**src/rtl/truth_table_sweeper.sv**
```systemverilog
// Exhaustive minterm sweeper for a 10-input combinational DUT: counts the on-set, builds an LFSR signature, streams on-set minterms.
// Latency: SWEEP one cycle after start, 2^N_IN cycles plus stalls; a held on-set minterm stalls the sweep until onset_ready.
module truth_table_sweeper #(
    parameter int                N_IN     = 10,
    parameter int                SIG_W    = 16,
    parameter logic [SIG_W-1:0]  SIG_POLY = 16'h1021,
    parameter logic [SIG_W-1:0]  SIG_SEED = 16'hFFFF
) (
    input  logic              clk,
    input  logic              rst,
    input  logic              start,
    output logic [N_IN-1:0]   x_out,
    input  logic              y_in,
    output logic              busy,
    output logic              done,
    output logic [N_IN:0]     ones_count,
    output logic [SIG_W-1:0]  signature,
    output logic              onset_valid,
    input  logic              onset_ready,
    output logic [N_IN-1:0]   onset_minterm
);

    typedef enum logic [1:0] {IDLE, SWEEP, DONE} state_t;

    localparam logic [N_IN-1:0] X_LAST = '1;
    localparam logic [N_IN-1:0] X_ONE  = {{(N_IN-1){1'b0}}, 1'b1};

    state_t             state_q, state_d;
    logic [N_IN-1:0]    x_q, x_d;
    logic [N_IN:0]      ones_q, ones_d;
    logic [SIG_W-1:0]   sig_q, sig_d;
    logic               accept;
    logic               fb;

    always_comb begin
        state_d = state_q;
        x_d     = x_q;
        ones_d  = ones_q;
        sig_d   = sig_q;
        // an on-set minterm nobody takes freezes the sweep in place
        accept  = ~(y_in & ~onset_ready);
        fb      = sig_q[SIG_W-1] ^ y_in;
        case (state_q)
            IDLE, DONE: begin
                if (start) begin
                    state_d = SWEEP;
                    x_d     = '0;
                    ones_d  = '0;
                    sig_d   = SIG_SEED;
                end
            end
            SWEEP: begin
                if (accept) begin
                    ones_d = ones_q + {{N_IN{1'b0}}, y_in};
                    sig_d  = {sig_q[SIG_W-2:0], 1'b0} ^ (fb ? SIG_POLY : '0);
                    if (x_q == X_LAST) begin
                        state_d = DONE;
                    end else begin
                        x_d = x_q + X_ONE;
                    end
                end
            end
            default: state_d = IDLE;
        endcase
    end

    always_ff @(posedge clk) begin
        if (rst) begin
            state_q <= IDLE;
            x_q     <= '0;
            ones_q  <= '0;
            sig_q   <= SIG_SEED;
        end else begin
            state_q <= state_d;
            x_q     <= x_d;
            ones_q  <= ones_d;
            sig_q   <= sig_d;
        end
    end

    assign x_out         = x_q;
    assign busy          = (state_q == SWEEP);
    assign done          = (state_q == DONE);
    assign ones_count    = ones_q;
    assign signature     = sig_q;
    assign onset_valid   = (state_q == SWEEP) & y_in;
    assign onset_minterm = x_q;

endmodule

```
**config.mk**
```make
export PLATFORM = asap7
export DESIGN_NAME = truth_table_sweeper
export DESIGN_NICKNAME = d
export VERILOG_FILES = /design/src/rtl/truth_table_sweeper.sv
export SDC_FILE = /design/constraint.sdc
export NUM_CORES = 1
export LEC_CHECK = 0
export BUFFER_PORTS_ARGS = -buffer_cell BUFx2_ASAP7_75t_R
export CORE_MARGIN = 1
export CORE_UTILIZATION = 50
export CORNER = TC
export DETAILED_ROUTE_END_ITERATION = 16
export GPL_TIMING_DRIVEN = 0
export PLACE_DENSITY = 0.76
export REMOVE_ABC_BUFFERS = 1
export SETUP_SLACK_MARGIN = 50.0
export SLEW_MARGIN = 20
export SYNTH_ARGS = -nofsm -noshare
export SYNTH_HDL_FRONTEND = slang
export SYNTH_SLANG_ARGS = --single-unit
```
**constraint.sdc**
```tcl
# times in ps, capacitances in fF
create_clock -name clk -period 310 [get_ports clk]
set_input_delay 31 -clock clk [delete_from_list [all_inputs] [get_ports clk]]
set_output_delay 31 -clock clk [all_outputs]
set_load 5 [all_outputs]
```
==> impl_metrics.yaml, run 1 <==
setup_path:
  crit_type: "register to register"
  critical_path.endpoint_type: "register"
  arrival_ps: 302
  critPathMaxFanout: 7
  worstPathRequired_ps: 357
  startpoint_type: "register"
die:
  pin_count: 55
  start_util_pct: 51.1
  coreArea_um2: 58.0
  rows: 28
  fp.dieH_um: 9.70
  dieArea_um2: 94.0
  die_w_um: 9.70
drt:
  vias: 2324
  drc: 0
  drt-pass1-iter-count: 2
  drt_iter0_markers: 42
  ant_nets: 0
  wire_per_inst_um: 1.60
  vias_per_cell: 6.46
  drt_wl_total_um: 577
placement:
  dp_hpwl_um: 405
  pre_cts_ws_ps: 11.8
  gp_congestion: 0.520
  port_buffers: 54
  placed_area_um2: 33.8
cts:
  clk_pin_slew_ps: 39
  cts_made_buffers: 5
  cts.sinks: 39
  htree_levels: 2
  cts.path.max_buffers: 2
  cts-root-buf: "BUFx2"
  clkLatencyLatePin_ps: 55
  cts_tree: "built"
yosys:
  synth_comb_area_leader: "simple AND/OR/NAND/NOR gates"
  synth_area_per_cell_um2: 0.123
  synth-simple-area-share_pct: 23.8
  synthAdderAreaFrac_pct: 0
  synth_xor_area_share_pct: 2.71
  synth_compound_area_share_pct: 23.7
  syn_inst: 240
  synth_warnings: 1
  synthesis.area_um2: 29.6
  synth_cell_types: 29
  yosysSeqAreaShare_pct: 38.4
  synth_seq_cells: 39
cells_and_area:
  fillers: 323
  drive_gt1_share_pct: 38.5
  post-route-util_pct: 64.3
  seqCellArea_um2: 11.4
  syn2layout_area_growth_pct: 25.8
  layout.nets: 308
  multi_input_area_um2: 14.9
  final_area_um2: 37.3
  diodes: 0
timing:
  period_share_pct: 82.4
  rsz0062_at_grt: "true"
  finalSetupTns_ps: 0
  fin_skew_ps: 5.09
  tightest_slew_ps: 77.4
  layout_setup_ws_ps: 54.5
  setup_viol_count_final: 0
  slew_violations: 0
  final.min_clock_period_ps: 255
  max-slew-margin-rel_pct: 75.8
  fin_hold_ws_ps: 3.37
  finalHoldViolCount: 0
  fmax_mhz: 3910
global_routing:
  grt_usage_pct: 7.43
  grt_max_degree: 29
  overflow: 0
  grt_pass1_vias: 2039
  grt_pass1_wl_um: 929
status:
  outcome: "complete, no violations"
hold_path:
  hp-class: "input port to register"
power:
  pwr_density_cell_mw_per_mm2: 9200
  max-vdd-ir-drop_uv: 2850
  power_leakage_nw: 36.0
flow_run:
  drv_cap: 0
[routing by layer]
metal / wire length (µm) / up-vias / global-route usage, %
M7: 0 / - / 0
M6: 0 / 0 / 0
M5: 29 / 0 / 3.30
M4: 40 / 41 / 2.40
M3: 276 / 136 / 13.8
M2: 231 / 1225 / 16.9
M1: - / 922 / -
[critical path, cell delays in order, from the launching register on]
cell,delay (ps)
DFFHQNx1,67
OR3x2,55
OR3x1,49
OR3x1,37
NOR2x1,11
OA211x2,27
[kinds of logic after synthesis]
group,count (synthesis)
and+or+nand+nor,73
buffers and inverters,64
AOI/OAI and AO/OA,59
DFF,39
xor gates and xnor gates,5
[where the power goes]
part / switching [mW] / leakage [nW] / internal [mW]
logic: 0.0280 / 25.4 / 0.0168
registers: 0.00123 / 8.49 / 0.150
clock network: 0.0534 / 2.08 / 0.0937
[sequential cells by signal, indices dropped and copies added (netlist names)]
register	flops
signature	16
ones_count	11
state_q	2
onset_minterm	10
[stage by stage]
| step | total power, mW | cells |
|---|---|---|
| floorplan | 0.186 | 221 |
| global placement | 0.195 | 331 |
| detailed placement | 0.195 | 331 |
| CTS | 0.340 | 351 |
| global route | 0.350 | 360 |
| finish | 0.343 | 360 |
[final timing paths]
path / start / endpoint / slack, ps / depth (start not counted)
hold / removal: rst / onset_minterm[6] / 3 / 2
hold reg to reg: ones_count[9] / ones_count[9] / 63 / 1
setup reg to reg: onset_minterm[1] / onset_minterm[7] / 55 / 5
setup / recovery: onset_minterm[1] / onset_minterm[7] / 55 / 5
[area by class of cell]
cell class	instances	share of cell area (%)
tap	56	4.38
multi-input combinational	137	40.1
timing repair buffer	75	15.8
sequential	39	30.6
clock buffer	8	3.87
inverter	45	5.32
[cells in the final DEF (no fill, tap or decap)]
cell	count
BUFx2	60
INVx1	44
DFFHQNx1	38
NAND2x1	23
BUFx3	18
AO22x1	15
OA21x2	10
AO21x1	10
AND3x1	9
OR3x1	8
AOI21x1	7
OR4x1	7
AND2x2	6
NOR2x1	6
OAI21x1	5
XNOR2x2	5
OR5x1	4
OA211x2	4
AO32x1	3
OR2x2	2
AOI211x1	2
NOR3x1	2
BUFx24	2
BUFx6f	2
INVx2	1
OR3x2	1
NOR3x2	1
AO211x2	1
NAND2x2	1
AND2x4	1
AOI221x1	1
AND4x1	1
AND5x1	1
OAI22x1	1
BUFx10	1
DFFHQNx2	1
[synth_stat cells]
master,count,area (µm²)
OAI22x1,1,0.146
AND5x1,1,0.117
NOR3x1,2,0.321
OR4x1,7,0.714
OR3x1,9,0.787
AND4x1,1,0.102
NOR2x1,6,0.525
DFFHQNx1,39,11.4
NAND2x1,23,2.01
AO21x1,10,0.875
AO22x1,15,1.97
AO32x1,3,0.350
INVx1,45,1.97
AND2x2,7,0.612
AO211x2,1,0.233
OR2x2,2,0.175
NAND2x2,1,0.146
OAI21x1,5,0.583
XNOR2x2,5,0.802
NOR3x2,1,0.292
OR5x1,4,0.467
AOI211x1,2,0.350
OA211x2,4,0.467
BUFx2,18,1.31
AOI221x1,1,0.204
OA21x2,10,1.02
AOI21x1,7,0.816
BUFx3,1,0.0875
AND3x1,9,0.787
[what timing repair did]
action | in CTS | in global routing
cloned | 0 | 0
endpoints found under the setup margin | 31 | 5
hold endpoints to repair | 1 | 0
hold buffers | 1 | 0
gates resized for setup | 4 | 0
setup buffers | 11 | 7
pin swaps | 2 | 2
No activity file was read; power rests on OpenSTA's default activity.
==> inputs of run 2 (changes only) <==
clock period = 240 ps   (was 310 ps; I/O delays follow)
==> run 2 against run 1 <==
Net effect:
- the run now ends with setup timing unresolved
- cell area rose by 22%
- sequential power increased by 29%
- hold slack worse by 2.2 ps
- non-clock buffer count is 41 higher
- total power up 37%
- maximum frequency rose by 4.0%
- sequential share of layout area down 5.5 points
- global-route usage rose by 2.4 points
- first-iteration DRC count fell by 76%
- combinational power rose by 89%
- clock power is 30% higher
- die area stayed put
==> impl_metrics.yaml, run 2 (synthesis gave the netlist of run 1 again) <==
setup_path:
  critical_path.endpoint_type: "register"
  worstPathRequired_ps: 286
  startpoint_type: "register"
  crit_path_top_delay_cell: "DFFHQNx1"
  critPathMaxFanout: 8
  worst_path_largest_cell_delay_ps: 64
  worstPathCellList: "OR5x1 -> NOR3x2 -> OAI21x1 -> AND5x1 -> OR3x1"
  cp_num_buf_inv: 0
  reg2reg_from: "onset_minterm[6]"
  crit_type: "register to register"
  arrival_ps: 292
  crit_start: "onset_minterm[6]"
  crit_family: "simple AND/OR/NAND/NOR gates"
drt:
  vias: 2707
  drc: 0
  drt-pass1-iter-count: 4
  wire_per_inst_um: 1.97
  drt_iter0_markers: 10
  ant_nets: 0
  drt_wl_total_um: 804
  vias_per_cell: 6.63
die:
  fp.dieH_um: 9.70
  coreArea_um2: 58.0
  dieArea_um2: 94.0
  pin_count: 55
  die_w_um: 9.70
  rows: 28
  start_util_pct: 51.1
cts:
  clkLatencyLatePin_ps: 57
  cts_made_buffers: 5
  clk_pin_slew_ps: 39
  htree_levels: 2
  cts_tree: "built"
  cts-root-buf: "BUFx2"
  cts.sinks: 39
  cts.path.max_buffers: 2
timing:
  finalSetupTns_ps: -23.2
  max-slew-margin-rel_pct: 77.1
  rsz0062_at_grt: "true"
  setup_viol_count_final: 8
  period_share_pct: 102
  finalHoldViolCount: 0
  final.min_clock_period_ps: 246
  fin_skew_ps: 5.14
  slew_violations: 0
  fin_hold_ws_ps: 1.19
  tightest_slew_ps: 73.2
  fmax_mhz: 4070
  layout_setup_ws_ps: -5.73
status:
  violations: "setup timing"
  outcome: "finished with violations"
cells_and_area:
  syn2layout_area_growth_pct: 53.6
  layout_common_cells: "70 x BUFx3, 38 x DFFHQNx1, 35 x BUFx6f, 27 x INVx1, 21 x NAND2x1"
  layout.nets: 356
  drive_gt1_share_pct: 57.1
  post-route-util_pct: 78.5
  final_common_cell: "BUFx3"
  diodes: 0
  fillers: 251
  largest_reg_flops: 16
  final_area_um2: 45.5
  finalNonFillerCells: 408
global_routing:
  overflow: 0
  grt_pass1_vias: 2417
  grt_usage_pct: 9.78
  grt_max_degree: 29
  grt_pass1_wl_um: 1190
hold_path:
  hp-class: "input port to register"
  hp-start: "rst"
power:
  max-vdd-ir-drop_uv: 3550
  pwr_density_cell_mw_per_mm2: 10300
  power_leakage_nw: 57.0
placement:
  port_buffers: 54
  placed_area_um2: 33.8
  dp_hpwl_um: 405
  dpl.cell_count: 331
  gp_congestion: 0.520
flow_run:
  drv_cap: 0
[run 2: area by class of cell]
cell class	instances	area (µm²)	share of cell area, %
Multi-Input combinational cell	144	16.4	36.1
Clock buffer	8	1.44	3.17
Tap cell	56	1.63	3.59
Inverter	45	2.39	5.26
Sequential cell	39	11.4	25.0
Timing Repair Buffer	116	12.2	26.9
[run 2: path summary, 6_finish.rpt]
path	end	slack, ps	cells past startpoint
worst max-delay path	onset_minterm[2]	-6	5
worst max register to register	onset_minterm[2]	-6	5
worst min-delay path	ones_count[6]	1	3
worst min register to register	signature[11]	65	2
[run 2: where the power goes]
part           internal (mW)  total [mW]  leakage (nW)  switching (mW)
clock network          0.121       0.191          2.08          0.0701
logic                 0.0380      0.0847          46.4          0.0467
registers              0.193       0.195          8.49         0.00159
total                  0.352       0.471          57.0           0.118
[run 2: through the flow]
step	worst slack, ps	total power, mW
CTS	-2.39	0.463
finish	-5.73	0.471
global placement	-51.4	0.252
detailed placement	-51.2	0.252
global route	-9.03	0.477
floorplan	-23.1	0.240
[run 2: tightest hold or removal path, delay by kind of cell]
family | cells | cell delay [ps]
AO/OA/AOI/OAI | 1 | 20
buffers and inverters | 1 | 18
AND/OR/NAND/NOR | 1 | 13
[run 2: what timing repair did]
| item | in CTS | in global routing |
|---|---|---|
| pin swaps | 31 | 28 |
| setup buffers | 49 | 9 |
| endpoints found under the setup margin | 68 | 89 |
| endpoints found under the hold margin | 8 | 0 |
| cloned | 6 | 1 |
| hold buffers | 2 | 0 |
| resized for setup | 126 | 35 |
[run 2: metal layers]
metal | track usage (%) | up-vias | wire length [µm]
M1 | - | 1032 | -
M2 | 19.8 | 1421 | 271
M3 | 20.8 | 205 | 418
M4 | 3.12 | 49 | 84
M5 | 3.74 | 0 | 29
M6 | 0 | 0 | 0
M7 | 0 | - | 0
==> inputs of run 3 (changes only) <==
PLACE_DENSITY = 0.84   (was 0.76)
==> run 3 against run 2 <==
Net effect:
- the flow still finishes with violations (setup timing)
- global-route usage shrank 1.1 points
- first-iteration DRC count increased to 6.0 times the previous value
- clock skew grew 0.76 ps
- sequential share of layout area increased by 1.2 points
- critical endpoint unchanged
==> impl_metrics.yaml, run 3 (synthesis gave the netlist of run 1 again) <==
status:
  outcome: "finished with violations"
  violations: "setup timing"
setup_path:
  worstPathCellList: "BUFx3 -> AO211x2 -> OAI21x1 -> AND5x1 -> OR3x1"
  critPathMaxFanout: 8
  r2r_end: "onset_minterm[2]"
  critical_path.endpoint_type: "register"
  reg2reg_from: "state_q[0]"
  r2r_slack_ps: -11
  crit_family: "compound AO/OA/AOI/OAI gates"
  worst_path_largest_cell_delay_ps: 73
  crit_path_top_delay_cell: "DFFHQNx2"
  cp_num_buf_inv: 1
  reg2reg_depth: 5
  arrival_ps: 298
  worstPathRequired_ps: 287
  startpoint_type: "register"
  crit_type: "register to register"
drt:
  vias_per_cell: 6.64
  m3_length_um: 385
  drt_wl_total_um: 765
  wl_m4_um: 78
  drt-m2-wl_um: 257
  wire_per_inst_um: 1.89
  ant_nets: 0
  drt-pass1-iter-count: 4
  drc: 0
  dr.max_layer_used: "M5"
  drt_iter0_markers: 60
  vias: 2682
cells_and_area:
  layout_common_cells: "73 x BUFx3, 38 x DFFHQNx1, 27 x BUFx6f, 25 x INVx1, 22 x BUFx2"
  layout.nets: 352
  multi_input_area_um2: 15.4
  fillers: 240
  post-route-util_pct: 74.8
  drive_gt1_share_pct: 53.4
  syn2layout_area_growth_pct: 46.4
  diodes: 0
  final_common_cell: "BUFx3"
  largest_reg_flops: 16
  final_area_um2: 43.3
  seqCellArea_um2: 11.4
cts:
  cts_tree: "built"
  clkLatencyLatePin_ps: 57
  cts_made_buffers: 5
  clk_pin_slew_ps: 38
  htree_levels: 2
  cts-root-buf: "BUFx2"
  cts.sinks: 39
  cts.path.max_buffers: 2
hold_path:
  hp-class: "input port to register"
  min_path_cells: 3
  hold_end: "ones_count[6]"
  hp-start: "start"
timing:
  final.min_clock_period_ps: 251
  fin_skew_ps: 5.91
  max-slew-margin-rel_pct: 60.6
  period_share_pct: 105
  rsz0062_at_grt: "true"
  finalHoldViolCount: 0
  layout_setup_ws_ps: -10.8
  slew_violations: 0
  setup_viol_count_final: 8
  tightest_slew_ps: 126
  fmax_mhz: 3990
die:
  dieArea_um2: 94.0
  start_util_pct: 51.1
  fp.dieH_um: 9.70
  die_w_um: 9.70
  pin_count: 55
  coreArea_um2: 58.0
  rows: 28
power:
  pwr_density_cell_mw_per_mm2: 9190
  power_leakage_nw: 53.1
  max-vdd-ir-drop_uv: 2910
placement:
  gp_congestion: 0.527
  placed_area_um2: 33.8
  dp_hpwl_um: 396
  port_buffers: 54
global_routing:
  overflow: 0
  grt_pass1_vias: 2351
  grt_max_degree: 29
  grt_pass1_wl_um: 1080
  grt_usage_pct: 8.68
flow_run:
  drv_cap: 0
-- run 3: power by group --
group          internal [mW]  leakage (nW)  switching [mW]
sequential             0.193          8.49         0.00167
combinational         0.0274          43.4          0.0405
clock                 0.0659          1.21          0.0697
-- run 3: area by class of cell --
cell class                      instances  area share (%)
Clock buffer                            6            1.85
Clock inverter                          2           0.336
Inverter                               45            5.58
Multi-Input combinational cell        139            35.5
Sequential cell                        39            26.3
Tap cell                               56            3.77
Timing Repair Buffer                  117            26.7
-- run 3: worst max-delay path by stage --
stage	depth (start not counted)	slack [ps]	end	from
2_1_floorplan	5	-23	onset_minterm[2]	state_q[0]
3_3_place_gp	4	-54	onset_minterm[2]	rst
4_1_cts	4	-3	busy	state_q[0]
3_5_place_dp	4	-51	onset_minterm[2]	rst
6_report	5	-11	onset_minterm[2]	state_q[0]
5_1_grt	5	-14	onset_minterm[2]	onset_minterm[7]
-- run 3: timing repair --
item,CTS,global route
resized for setup,100,28
endpoints found under the hold margin,7,0
setup buffers,42,19
hold buffers,2,0
pin swaps,27,16
endpoints found under the setup margin,68,83
gates cloned,0,2
-- run 3: worst min-delay path, delay by kind of cell --
kind | cells | cell delay, ps
buf+inv | 1 | 23
compound gates | 1 | 26
simple gates | 1 | 12
-- run 3: through the flow --
step	cells	TNS (ps)	hold slack, ps	setup WS, ps	power (mW)
2_1_floorplan	221	-142	18.7	-23.1	0.240
3_5_place_dp	331	-858	59.5	-51.1	0.251
6_report	404	-27.8	11.4	-10.8	0.399
3_3_place_gp	331	-826	59.3	-54.0	0.251
5_1_grt	404	-105	9.26	-14.2	0.406
4_1_cts	383	-4.76	7.06	-2.84	0.391
-- run 3: layer usage --
layer  track usage (%)  vias to the layer above
M2                18.0                     1384
M1                   -                     1016
M7                   0                        -
M3                17.5                      225
M6                   0                        0
M5                3.78                        0
M4                2.99                       57
